### config.mk
export PLATFORM = asap7
export DESIGN_NAME = univ_reg
export DESIGN_NICKNAME = d
export VERILOG_FILES = /design/src/rtl/univ_reg.sv
export SDC_FILE = /design/constraint.sdc
export NUM_CORES = 1
export LEC_CHECK = 0
export ABC_AREA = 0
export BUFFER_PORTS_ARGS = -buffer_cell BUFx2_ASAP7_75t_R
export CELL_PAD_IN_SITES_DETAIL_PLACEMENT = 1
export CELL_PAD_IN_SITES_GLOBAL_PLACEMENT = 1
export CORE_MARGIN = 1.2
export CORE_UTILIZATION = 39
export CORNER = BC
export CTS_CLUSTER_SIZE = 25
export DETAILED_ROUTE_END_ITERATION = 16
export PLACE_DENSITY = 0.93
export RECOVER_POWER = 25
export SLEW_MARGIN = 20
export SYNTH_ARGS = -nofsm -noshare
export SYNTH_HDL_FRONTEND = slang
export SYNTH_SLANG_ARGS = --single-unit
### constraint.sdc
# times in ps, capacitances in fF
create_clock -name clk -period 330 [get_ports clk]
set_input_delay 99 -clock clk [delete_from_list [all_inputs] [get_ports clk]]
set_output_delay 99 -clock clk [all_outputs]
set_load 1 [all_outputs]
### src/rtl/univ_reg.sv
// univ_reg: universal register with parallel load, shift, rotate and up/down count.
//
// Parameters
//   WIDTH      register width in bits (2..64)
//   RESET_VAL  value loaded into q on reset and on synchronous clear
//
// Ports
//   clk     clock; all state updates on its rising edge
//   rst_n   asynchronous active-low reset, forces q to RESET_VAL
//   clr     synchronous clear to RESET_VAL (wins over en)
//   en      operation enable; when low q holds
//   mode    operation select:
//             000 hold, 001 load d, 010 shift left, 011 shift right,
//             100 rotate left, 101 rotate right, 110 count up, 111 count down
//   d       parallel load data
//   sin_r   serial input into the LSB on shift left
//   sin_l   serial input into the MSB on shift right
//   q       registered state
//   q_bar   bitwise complement of q
//   sout    bit shifted/rotated out by the current mode, 0 for other modes
//   tc      terminal count: enabled count about to wrap
//   zero    q equals 0
module univ_reg #(
    parameter int unsigned          WIDTH     = 8,
    parameter logic [WIDTH-1:0]     RESET_VAL = '0
) (
    input  logic             clk,
    input  logic             rst_n,
    input  logic             clr,
    input  logic             en,
    input  logic [2:0]       mode,
    input  logic [WIDTH-1:0] d,
    input  logic             sin_r,
    input  logic             sin_l,
    output logic [WIDTH-1:0] q,
    output logic [WIDTH-1:0] q_bar,
    output logic             sout,
    output logic             tc,
    output logic             zero
);

    if (WIDTH < 2 || WIDTH > 64) begin : g_bad_width
        $error("univ_reg: WIDTH must be in 2..64");
    end

    // All eight encodings are named, so the decode has no undefined value.
    typedef enum logic [2:0] {
        MODE_HOLD = 3'b000,
        MODE_LOAD = 3'b001,
        MODE_SHL  = 3'b010,
        MODE_SHR  = 3'b011,
        MODE_ROL  = 3'b100,
        MODE_ROR  = 3'b101,
        MODE_INC  = 3'b110,
        MODE_DEC  = 3'b111
    } mode_e;

    localparam logic [WIDTH-1:0] ONE  = {{(WIDTH-1){1'b0}}, 1'b1};

    mode_e            mode_sel;
    logic [WIDTH-1:0] q_r;
    logic [WIDTH-1:0] q_next;
    logic             all_ones;
    logic             all_zero;

    assign mode_sel = mode_e'(mode);
    assign all_ones = &q_r;
    assign all_zero = ~|q_r;

    // Next-state value for an enabled operation; only sampled on the clock
    // edge, so d and the serial inputs never reach q combinationally.
    always_comb begin
        q_next = q_r;
        unique case (mode_sel)
            MODE_HOLD: q_next = q_r;
            MODE_LOAD: q_next = d;
            MODE_SHL:  q_next = {q_r[WIDTH-2:0], sin_r};
            MODE_SHR:  q_next = {sin_l, q_r[WIDTH-1:1]};
            MODE_ROL:  q_next = {q_r[WIDTH-2:0], q_r[WIDTH-1]};
            MODE_ROR:  q_next = {q_r[0], q_r[WIDTH-1:1]};
            MODE_INC:  q_next = q_r + ONE;
            MODE_DEC:  q_next = q_r - ONE;
            default:   q_next = q_r;
        endcase
    end

    always_ff @(posedge clk or negedge rst_n) begin
        if (!rst_n) begin
            q_r <= RESET_VAL;
        end else if (clr) begin
            q_r <= RESET_VAL;
        end else if (en) begin
            q_r <= q_next;
        end
    end

    always_comb begin
        sout = 1'b0;
        unique case (mode_sel)
            MODE_SHL, MODE_ROL: sout = q_r[WIDTH-1];
            MODE_SHR, MODE_ROR: sout = q_r[0];
            default:            sout = 1'b0;
        endcase
    end

    // Terminal count is qualified by en/clr so it flags only a wrap that
    // will actually happen on the coming edge.
    always_comb begin
        tc = 1'b0;
        if (en && !clr) begin
            if (mode_sel == MODE_INC) begin
                tc = all_ones;
            end else if (mode_sel == MODE_DEC) begin
                tc = all_zero;
            end
        end
    end

    assign q     = q_r;
    assign q_bar = ~q_r;
    assign zero  = all_zero;

endmodule

======== After elaboration in Yosys (flattened, before gate mapping) ========
Index checks and enable logic that the tools add are counted.
storage, ports and cells
  register bits after elaboration ......... 8
  output and inout port bits .............. 19
operators by class
  bitwise gates (word level) .............. 1
  add/subtract/negate cells ............... 2
  reductions and logical operators ........ 10
  muxes and demuxes ....................... 7
  eq/ne operators ......................... 8
operator list
  operator             count
  $pmux 8 s7           1
  $mux 8               2
  $eq 3x3->1 const B   4
  $add 8x1->8 const B  1
  $not 8->8            1
  $reduce_and 8->1     1
  $reduce_or 8->1      1
  $sub 8x1->8 const B  1
  $eq 3x2->1 const B   2
  $reduce_or 2->1      2
  $eq 3x1->1 const B   1
  $logic_not 3->1      1
  $mux 1               3
  $logic_not 1->1      2
  $ne 2x2->1 const B   1
  $pmux 1 s2           1
  $reduce_and 2->1     1
  $reduce_bool 2->1    1
  $logic_and 1x1->1    1

======== Depth between registers and ports, before layout ========
Gate-level depths: netlist of the first run.
  depth after elaboration ................. 5
  mapped depth ............................ 9
  mapped depth without buffers ............ 8

======== Worst setup path after synthesis of the first run ========
Ideal clock, no wire load.
  kind .................................... input port to flip-flop
  from .................................... in mode[1]
  to ...................................... reg q_r[6], in the netlist q[6]
  arrival ................................. 285.8 ps
  stages .................................. 9
  slack ................................... 29.4 ps
  buffers on the path ..................... 1
  path through ............................ BUFx6f NAND2x2 NOR2x2 FAx1 INVx1 OR5x1 OA22x2 XNOR2x2 AO21x1
between the ends
  longest elaborated chain between the ends .. 4
  elaborated cells on any way between the ends .. 13
  classes of those cells .................. eq/ne (8); mux (3); reduce/logical (2)
RTL lines
  item                                line  source
  from (decl)                         31    input logic [2:0] mode,
  $eq 3x1->1 (tied with other cells)  74    unique case (mode_sel)
  $pmux 8 s7                          74
  $mux 8                              92    end else if (en) begin
  $mux 8                              90    end else if (clr) begin
  to (signal assigned)                93    q_r <= q_next;
  to (decl)                           61    logic [WIDTH-1:0] q_r;
Several ways; a longest one is shown, not always the timed one. The select of a mux whose other input is x is not followed.
A chain may end at the register's enable or synchronous reset.

======== Worst setup path after layout of the first run ========
  from .................................... reg q_r[4], in the netlist q[4]
  to ...................................... out tc
between the ends
  longest elaborated chain between the ends .. 5
  elaborated cells on any way between the ends .. 6
  classes of those cells .................. mux (3); reduce/logical (3)
RTL lines
  item             line  source
  $reduce_or 8->1  68    assign all_zero = ~|q_r;
  $logic_not 1->1  68
  $mux 1           113   end else if (mode_sel == MODE_DEC) begin
  $mux 1 (*)       111   if (mode_sel == MODE_INC) begin
  $mux 1 (*)       110   if (en && !clr) begin
  to (decl)        38    output logic tc,
Every way passes the cells marked *; elsewhere a longest branch is shown, timed or not.

==> results of run 1 <==
-- Yosys cell counts, drive strengths merged --
library cell / instances
AND2: 6
AND3: 4
AND4: 3
AND5: 1
AO21: 15
AO22: 7
AO221: 2
AO222: 3
AO33: 1
AOI21: 1
BUF: 9
DFFASRHQN: 8
FA: 1
INV: 15
NAND2: 8
NOR2: 6
OA21: 2
OA211: 7
OA22: 1
OA31: 1
OAI21: 4
OAI22: 1
OR2: 2
OR3: 4
OR4: 1
OR5: 4
TIEHI: 1
XNOR2: 5
XOR2: 1
-- layer usage --
layer  wire (um)  vias to the layer above  part of all wire (%)
M6             0                        0                     0
M1             -                      536                     -
M4            36                       21                   8.4
M3           214                       99                    50
M5            21                        0                   4.9
M7             0                        -                     0
M2           158                      798                    37
-- where the power goes --
group,switching (W),total (W),internal (W),leakage (nW)
clock,0.0000145,0.0000268,0.0000122,0.130
sequential,0.00000701,0.0000400,0.0000330,0.840
combinational,0.0000621,0.000136,0.0000739,10.2
total,0.0000837,0.000203,0.000119,11.2
-- per-stage QoR --
step / setup WS [ps] / cells / total power, W / hold slack, ps
finish: 11.2 / 213 / 0.000203 / 66.4
global route: 5.52 / 213 / 0.000212 / 66.2
CTS: 12.1 / 213 / 0.000203 / 67.0
detailed placement: 22.1 / 210 / 0.000177 / 70.3
global placement: 24.3 / 210 / 0.000175 / 67.9
floorplan: 29.4 / 131 / 0.000143 / 71.6
-- area by class of cell --
| type | count | share of cell area (%) |
|---|---|---|
| Clock buffer | 3 | 1.14 |
| Inverter | 15 | 3.43 |
| Multi-Input combinational cell | 91 | 53.3 |
| Sequential cell | 8 | 15.8 |
| Tap cell | 44 | 6.70 |
| Tie cell | 8 | 1.83 |
| Timing Repair Buffer | 44 | 17.7 |
-- worst max-delay path, stage by stage (launching register included) --
cell	delay, ps
DFFASRHQNx1_ASAP7_75t_R	63
OR2x2_ASAP7_75t_R	25
OR5x1_ASAP7_75t_R	40
OR3x1_ASAP7_75t_R	23
INVx1_ASAP7_75t_R	7
OA211x2_ASAP7_75t_R	18
BUFx2_ASAP7_75t_R	13
-- path summary, 6_finish.rpt --
path	slack [ps]	start	end
setup / recovery	11	q[4]	tc
hold / removal	66	rst_n	q[5]
setup reg to reg	97	q[0]	q[6]
hold reg to reg	72	q[0]	q[0]
max in group asynchronous	252	rst_n	q[1]
min in group clk	72	q[0]	q[0]
-- cells by family after synthesis --
kind of cell,count (synthesis),synth area share (%)
other cells,1,0.296
buf+inv,24,9.98
simple gates,39,25.3
compound gates,45,36.0
fa+ha+maj,1,1.38
xor+xnor,6,6.52
flops,8,20.6
==> results summary, run 1 <==
The worst hold path belongs to the class in2async. The count of endpoints failing setup in the final report is 0. The row count came out at 22.

The post-CTS repair timing setup buffer count came out at 0. The number of buffers inserted during clock tree synthesis is 3. The aggregate global routing overflow is 0.

The max-slew violation count came to 0. The effective utilization at floorplan came out at 40.7%. The worst IR drop on VDD came out at 1960 uV. The first-pass GRT wire length is 686 um. The critical path is of the reg2out type. The wire length per cell after detailed routing came out at 2.02 um. In this run the horizontal extent of the chip is around 8.6 um. The core area came out at 36.2 um^2. The residual DRC count came out at 0. The cell count after synthesis came out at 124. The sequential element share of the synthesized area came out at 20.6%.

Fill cells in the final layout number 281. The number of H-tree branching levels came out at 1. The setup TNS came out at 0 ps. The library cell used most frequently in the layout, excluding fill and tap cells, is BUFx2_ASAP7_75t_R.

The clock latency reported for the late side of the worst-skew pair came out at between 20 and 30 ps. Once detail routing completed, the nets flagged for antenna violations numbered 0. Detailed placement ended at an HPWL of 338 um. The register area is 3.03 um^2. The number of flip-flops in the largest register came out at 8. The layer with the highest usage after global routing is M2. The post-synthesis cell type with the largest combined area is DFFASRHQNx1_ASAP7_75t_R. The M4 track utilization from global routing is ~2.1%. The final layout net count is 189. Setup repair after global routing left no endpoint under its margin. Max-cap violations in this run came to 0. The worst path uses slightly below 100% of the clock period. CTS saw 8 sinks. The area share of the largest cell type after synthesis came out at about a fifth. Measured in cells, the most critical reg-to-reg path has a length of 7.

The number of hold-slack violations in the final timing report came out at 0. The largest driver fanout on the critical path came out at 9. The startpoint class of the critical path is a flop. The die covers 73.1 um^2. The maximum count of clock buffers along a single path came out at 2.

The worst-case headroom to the max-slew limit is 82.0%. The worst setup path is captured at a primary output. TritonCTS built the clock tree.

The endpoint required time on the critical path is 231 ps. The actual transition at the worst max-transition pin is between 50 and 60 ps. The count of antenna diodes in the layout is 0. In the final layout, the share of cells above drive strength 1 is 46.2%. Buffers placed on the I/O ports in this run total 35. The area of all placed cells without fillers is 19.1 um^2. In the global route stage, M3 resource usage came out at between 10% and 20%. In this run the cell area of the synthesized design comes to between 10 and 15 um^2. Each instance of the synthesized netlist takes up on average 0.119 um^2. In the layout the commonest cells are BUFx2_ASAP7_75t_R (38), INVx1_ASAP7_75t_R (15), AO21x1_ASAP7_75t_R (15). The power density over the cells is 10,600 nW/um^2. The die span in y is 8.55 um. CTS placed an instance of BUFx2_ASAP7_75t_R at the clock tree root. The hold buffer count at CTS is 0. The final weighted congestion in routability-driven placement came out at 0.517. The arrival time at the worst endpoint is 220 ps. The static leakage is 11.2 nW.

For this run, the number of Yosys warnings is 1. The count of vias placed by the detailed router came out at 1,454. The flow ran to the end, and the final reports show no timing, DRC or antenna violations. Summing all placed instances gives a cell area of 18.9 um^2. The routed wire length is 430 um. The number of synthesized register bits is 8. In the global route stage, overall resource usage came out at under 10%.

The number of I/O pins came out at 36. The post-layout utilization of the core is 52.8%. The multi-input gate area in the final layout is just over 10 um^2. The final period demand of the worst path is ~320 ps. The number of iterations in the first detailed-routing pass came out at 2.

For this run, global-route usage on M2 was measured as 14.9%. The number of violations reported at the end of detailed-routing iteration 0 came out at 41. From synthesis to final layout, the design area changed by 29.7%. Yosys attributes the largest share of cell area to DFFASRHQNx1_ASAP7_75t_R (21%), AO21x1_ASAP7_75t_R (8.9%), AO22x1_ASAP7_75t_R (6.2%). The largest net degree at the start of global routing came out at 28. The clock transition time at the flip-flop clock pins of the worst setup and hold paths is 14 ps. Once the clock tree was built, the resizer swapped 0 gates to a different size. The number of vias per cell after detailed routing is 6.83. The clock skew is 1.75 ps. The achievable clock frequency is between 3 and 4 GHz.

The netlist uses 33 different library cells. The via count of the first global-routing pass was 1,391.
Note: power is estimated with default switching activity, not from simulation.
==> run 2: changes to the inputs <==
--- a/config.mk
+++ b/config.mk
@@ -6,15 +6,15 @@
 export NUM_CORES = 1
 export LEC_CHECK = 0
 export ABC_AREA = 0
-export BUFFER_PORTS_ARGS = -buffer_cell BUFx2_ASAP7_75t_R
 export CELL_PAD_IN_SITES_DETAIL_PLACEMENT = 1
 export CELL_PAD_IN_SITES_GLOBAL_PLACEMENT = 1
 export CORE_MARGIN = 1.2
-export CORE_UTILIZATION = 39
+export CORE_UTILIZATION = 45
 export CORNER = BC
 export CTS_CLUSTER_SIZE = 25
 export DETAILED_ROUTE_END_ITERATION = 16
-export PLACE_DENSITY = 0.93
+export DONT_BUFFER_PORTS = 1
+export PLACE_DENSITY = 0.9
 export RECOVER_POWER = 25
 export SLEW_MARGIN = 20
 export SYNTH_ARGS = -nofsm -noshare
==> run 2 against run 1 <==
Effect of this change: clock power down 14%; global-route usage down 0.12 points; power down 15%; largest power group unchanged; highest routed layer unchanged; critical path depth down 1; core utilization down 1.5 points; sequential share of layout area up 3.5 points.
==> results summary, run 2 (same netlist as run 1, synthesis figures left out) <==
The endpoint required time on the critical path is 231 ps. The largest driver fanout on the critical path is 9. The maximum count of clock buffers along a single path is 2. Headroom to the max-slew limit came out at between 70% and 80%.

Entering global routing, the biggest net connects 29 pins. The number of hold-slack violations in the final timing report is 0. The count of cells in the finished layout, fillers not included, comes to 166. Summed over all layers, the global routing overflow is 0. The row count came out at 20. The static leakage is between 8 and 9 nW. The hold buffer count at CTS is 0. In this run, the clock network consumes 13.4% of the power. In this run the remaining antenna-violating nets after routing total 0.

The clock root buffer is BUFx2_ASAP7_75t_R. The number of buffers inserted during clock tree synthesis came out at 3. The number of buffer cells added on primary ports is 0. The register with the most flip-flops in the layout has 8 of them. The cell-internal power is 0.000102 W. The startpoint of the lowest-slack register-to-register path is q[1]. Setup repair after global routing left no endpoint under its margin. 36 I/O pins were placed. The clock latency reported for the late side of the worst-skew pair is 27 ps. The number of H-tree branching levels is 1. The count of vias placed by the detailed router is 1,232.

Wires add up to approximately 380 um. The arrival time at the worst endpoint came out at 208 ps. The final period demand of the worst path came out at 307 ps. The effective utilization at floorplan came out at around half. STA classifies the critical path endpoint as a primary output. The flow ran to the end, and the final reports show no timing, DRC or antenna violations.

The signal on the critical path passes through OR2x2, OR5x1, OR3x1, INVx1, OA211x2. From left edge to right edge, the die measures 8.13 um. The die covers 66.0 um^2. The end of the worst register-to-register path is q[6]. The final weighted congestion in routability-driven placement is 0.491. Once the clock tree was built, the resizer swapped 0 gates to a different size. The achievable clock frequency is 3.25 GHz. Setup violations remaining at the end of the flow were counted as 0. Counting cells, the worst reg-to-reg path comes to 6. The final period utilization came out at between 90% and 100%.

The wire length per cell after detailed routing came out at 2.31 um. The net count of the finished layout is 146. The startpoint class of the critical path is a flop. The power density over the cells came out at 11,000 nW/um^2. The count of antenna diodes in the layout is 0. The clock transition time at the flip-flop clock pins of the worst setup and hold paths came out at 11 ps. The cell count after placement is 163. The core area came out at 30.6 um^2. The residual DRC count came out at 0. The number of violations of the max-capacitance limit is 0. TritonCTS built the clock tree. The slowest stage of the critical path is the DFFASRHQNx1_ASAP7_75t_R cell.

The actual transition at the worst max-transition pin came out at 76.0 ps. Across the VDD grid, the largest voltage drop is 4250 uV. The tightest min-delay check is of the in2async type. The pre-antenna-repair detailed-routing pass consisted of 2 iterations. The combinational share of power came out at 61.3%. Setup total negative slack on the finished layout was measured at 0 ps. The via count of the first global-routing pass is 1,218.

The stage delay of the slowest cell on the critical path is 65 ps. The clock sink count came out at 8. The die is 8.13 um tall. The analysis attributes to net switching a power of 0.0000706 W. The sequential power share came out at 25.4%. Post-CTS timing repair inserted 0 buffers for setup.

The slack of the worst reg-to-reg path is a little under 90 ps. The switching portion of total power came out at 40.9%. The area growth from synthesis to layout is 6.52%. The first-pass GRT wire length is between 600 and 700 um. By startpoint and endpoint, the worst setup path is classified as reg2out. The detailed placer's ending HPWL is 300 um. After detailed routing, the number of vias per cell comes to 7.42. The max-slew violation count is 0. Cells with a size suffix above 1 make up 27.8% of the layout. Global routing used under 10% of the available tracks. The clock skew came out at 1.37 ps.

Leaving out fill and tap cells, the most frequent cells in the layout are INVx1_ASAP7_75t_R (15), AO21x1_ASAP7_75t_R (15), DFFASRHQNx1_ASAP7_75t_R (8), TIEHIx1_ASAP7_75t_R (8). The first routing iteration left between 50 and 60 violations. The final-layout fill cell count came out at 223.

The post-route total power is roughly 0.00017 W.
[run 2: how the worst max path moves through the flow]
stage | startpoint | to | slack [ps] | cells after the start
floorplan | mode[1] | q[6] | 29 | 9
global placement | mode[1] | q[6] | 38 | 8
detailed placement | mode[1] | q[6] | 32 | 8
CTS | q[4] | tc | 21 | 5
global route | q[4] | tc | 17 | 5
finish | q[4] | tc | 23 | 5
[run 2: layout make-up]
type,count,area (um^2),share of cell area [%]
flip-flops and latches,8,3.03,19.3
inverters,15,0.656,4.17
repair buffers,1,0.0875,0.557
clock buffers,3,0.219,1.39
tie cells,8,0.350,2.23
well taps,40,1.17,7.42
multi-input cells,91,10.2,64.9
[run 2: per-layer routing]
metal	GRT usage, %	vias to the layer above	routed length [um]
M1	-	450	-
M2	14.1	667	129
M3	14.5	94	184
M4	3.26	21	51
M5	2.58	0	19
M7	0	-	0
M6	0	0	0
[run 2: metrics by stage]
step	setup WS (ps)	utilization, %	hold slack, ps	cell area [um^2]
floorplan	29.4	-	71.6	15.1
global placement	38.2	50.6	80.6	15.5
detailed placement	32.4	50.6	80.6	15.5
CTS	21.4	51.3	52.7	15.7
global route	16.9	51.3	51.9	15.7
finish	22.8	51.3	52.9	15.7
[run 2: power by group through the flow]
stage / combinational (W) / clock (W) / sequential, W
4_1_cts: 0.000106 / 0.0000232 / 0.0000440
2_1_floorplan: 0.000104 / 0 / 0.0000397
3_3_place_gp: 0.000105 / 0 / 0.0000441
5_1_grt: 0.000111 / 0.0000241 / 0.0000448
3_5_place_dp: 0.000106 / 0 / 0.0000444
6_report: 0.000106 / 0.0000230 / 0.0000437
[run 2: worst max-delay path: cells and delay by family (launching register included)]
kind | cells | cell delay (ps)
AND/OR/NAND/NOR | 3 | 90
buffers and inverters | 1 | 7
AO/OA/AOI/OAI | 1 | 19
flip-flops | 1 | 65
==> run 3: changes to the inputs <==
--- a/config.mk
+++ b/config.mk
@@ -6,15 +6,13 @@
 export NUM_CORES = 1
 export LEC_CHECK = 0
 export ABC_AREA = 0
-export CELL_PAD_IN_SITES_DETAIL_PLACEMENT = 1
-export CELL_PAD_IN_SITES_GLOBAL_PLACEMENT = 1
 export CORE_MARGIN = 1.2
 export CORE_UTILIZATION = 45
 export CORNER = BC
 export CTS_CLUSTER_SIZE = 25
 export DETAILED_ROUTE_END_ITERATION = 16
 export DONT_BUFFER_PORTS = 1
-export PLACE_DENSITY = 0.9
+export PLACE_DENSITY = 0.74
 export RECOVER_POWER = 25
 export SLEW_MARGIN = 20
 export SYNTH_ARGS = -nofsm -noshare
==> run 3 against run 2 <==
Effect of this change: die area unchanged; clock-buffer cell count unchanged; wire length shrank 4.7%; sequential power fell by 4.6%; sequential share of layout area shrank 0.21 points; clock skew decreased by 0.21 ps; design area is 1.1% higher; critical endpoint unchanged; largest cell class unchanged.
==> results summary, run 3 (same netlist as run 1, synthesis figures left out) <==
The first global-routing pass estimated 593 um of wire. The final-layout fill cell count came out at 175. The setup TNS is 0 ps.

The final period utilization came out at 92.8%. The clock latency reported for the late side of the worst-skew pair came out at approximately 27 ps. The clock sink count came out at 8. The max-slew violation count came to 0.

The endpoint required time on the critical path came out at 231 ps. The die is approximately 8.1 um wide. The count of endpoints failing setup in the final report came out at 0.

The global-route total usage across every layer came out at between 6 and 7%. The layout-stage area growth over the synthesis result came out at 7.71%. After floorplanning, the core was sized to cover 30.6 um^2. The number of I/O pins is 36. The number of gates resized after CTS is 0. Buffers added to address setup during post-CTS repair amount to 0. The final period demand of the worst path came out at roughly 310 ps. In this run the cell area measured after placement is 15.7 um^2. The number of hold-slack violations in the final timing report was 0. The aggregate global routing overflow came out at 0.

The number of violations reported at the end of detailed-routing iteration 0 came out at 34. Summed over all nets, the switching power comes to 0.0000709 W. The tree is rooted in a BUFx2_ASAP7_75t_R.

The worst-case headroom to the max-slew limit is 79.7%. Entering global routing, the biggest net connects 29 pins. The achievable clock frequency is 3.27 GHz. The hold buffer count at CTS came out at 0. The clock skew came out at between 1 and 1.5 ps. The post-route total power is 0.000174 W. The setup path with the least slack is of type reg2out. In the detailed route, the total length drawn on M3 is 178 um. Leaving out fill and tap cells, the most frequent cells in the layout are INVx1_ASAP7_75t_R (15), AO21x1_ASAP7_75t_R (15), DFFASRHQNx1_ASAP7_75t_R (8), TIEHIx1_ASAP7_75t_R (8). The fraction of final layout cells with drive strength greater than 1 is 28.9%. The combinational share of power came out at 62.4%. The startpoint class of the critical path is a flop. The maximum count of clock buffers along a single path is 2. The wire length per cell after detailed routing is 2.18 um. The count of antenna diodes in the layout is 0. The die span in y came out at 8.13 um. The clock tree from TritonCTS is done. The routed wire length came out at 366 um. The floorplan step defined a die boundary enclosing roughly 66 um^2. Cells fill 51.9% of the core in the end. With fillers left out, the area of the finished cells amounts to 15.9 um^2.

The number of H-tree branching levels is 1. Setup repair after global routing left no endpoint under its margin. At the end of the flow, the number of nets in the layout was around 150. The tool flagged a number of max-cap violations equal to 0. The number of buffers inserted during clock tree synthesis is 3.

In this run the static leakage power is 8.66 nW. The via count of the first global-routing pass came out at 1,167. For this block, wires on M2 add up to between 100 and 150 um.

Buffers placed on the I/O ports in this run total 0. The actual transition at the worst max-transition pin came out at between 60 and 70 ps. The worst setup path is captured at a primary output. Detailed routing inserted a total of around 1,300 vias.

The number of nets with antenna violations after routing came out at 0. The cell-internal power came out at 0.000103 W. The clock transition time at the flip-flop clock pins of the worst setup and hold paths is 11 ps.

The floorplan has 20 rows. The power density over the cells came out at 10,900 nW/um^2. Across the VDD grid, the largest voltage drop is around 4000 uV.

Sequential cells burn 24.0% of the power. The portion of total power attributed to the clock network is 13.5%. The run finished with clean final reports. The number of vias per cell after detailed routing is approximately 7.5. The routed design uses 56 um of M4 wire. The final weighted congestion in routability-driven placement is 0.539. Net switching is around two fifths of the power. For this configuration, the core starts out at a cell density of 48.2%. The residual DRC count came out at 0. The largest driver fanout on the critical path is 9. The number of flip-flops in the largest register came out at 8. The detailed placer's ending HPWL is ~300 um. The min-delay analysis places its worst path in the category in2async.

The first detailed-routing pass took 4 iterations. The arrival time at the worst endpoint is slightly above 200 ps.
run 3: cell type report:
| type | instances | area, um^2 | share of cell area, % |
|---|---|---|---|
| Clock buffer | 3 | 0.219 | 1.38 |
| Inverter | 15 | 0.656 | 4.13 |
| Multi-Input combinational cell | 91 | 10.2 | 64.2 |
| Sequential cell | 8 | 3.03 | 19.1 |
| Tap cell | 40 | 1.17 | 7.34 |
| Tie cell | 8 | 0.350 | 2.20 |
| Timing Repair Buffer | 3 | 0.262 | 1.65 |
run 3: worst paths after layout:
check	from	end	slack [ps]	depth (start not counted)
min	rst_n	q[1]	53	0
max	q[4]	tc	24	5
max reg2reg	q[0]	q[4]	105	7
min in group clk	q[7]	q[7]	80	2
max in group asynchronous	rst_n	q[2]	266	0
min reg2reg	q[7]	q[7]	80	2
run 3: through the flow:
stage	setup slack [ps]	hold WS, ps	cells
6_report	23.9	52.8	168
5_1_grt	15.5	50.9	168
4_1_cts	22.6	52.7	168
3_5_place_dp	36.3	80.8	165
3_3_place_gp	38.7	81.0	165
2_1_floorplan	29.4	71.6	131
run 3: per-layer routing:
layer / GRT usage (%) / share of wire [%] / vias up
M6: 0 / 0 / 0
M7: 0 / 0 / -
M3: 13.6 / 49 / 123
M4: 2.58 / 15 / 21
M1: - / - / 454
M5: 3.21 / 6.3 / 0
M2: 14.0 / 29 / 661
run 3: power groups by stage:
stage                     clock network [W]  registers, W  logic (W)
after global routing              0.0000255     0.0000426   0.000113
after global placement                    0     0.0000423   0.000107
after floorplan                           0     0.0000397   0.000104
after detailed placement                  0     0.0000426   0.000108
final                             0.0000235     0.0000417   0.000108
after CTS                         0.0000235     0.0000421   0.000108
run 3: critical path: stages (launching register included):
cell and delay, ps:
DFFASRHQNx1_ASAP7_75t_R 65, OR2x2_ASAP7_75t_R 25, OR5x1_ASAP7_75t_R 40, OR3x1_ASAP7_75t_R 23
INVx1_ASAP7_75t_R 6, OA211x2_ASAP7_75t_R 19
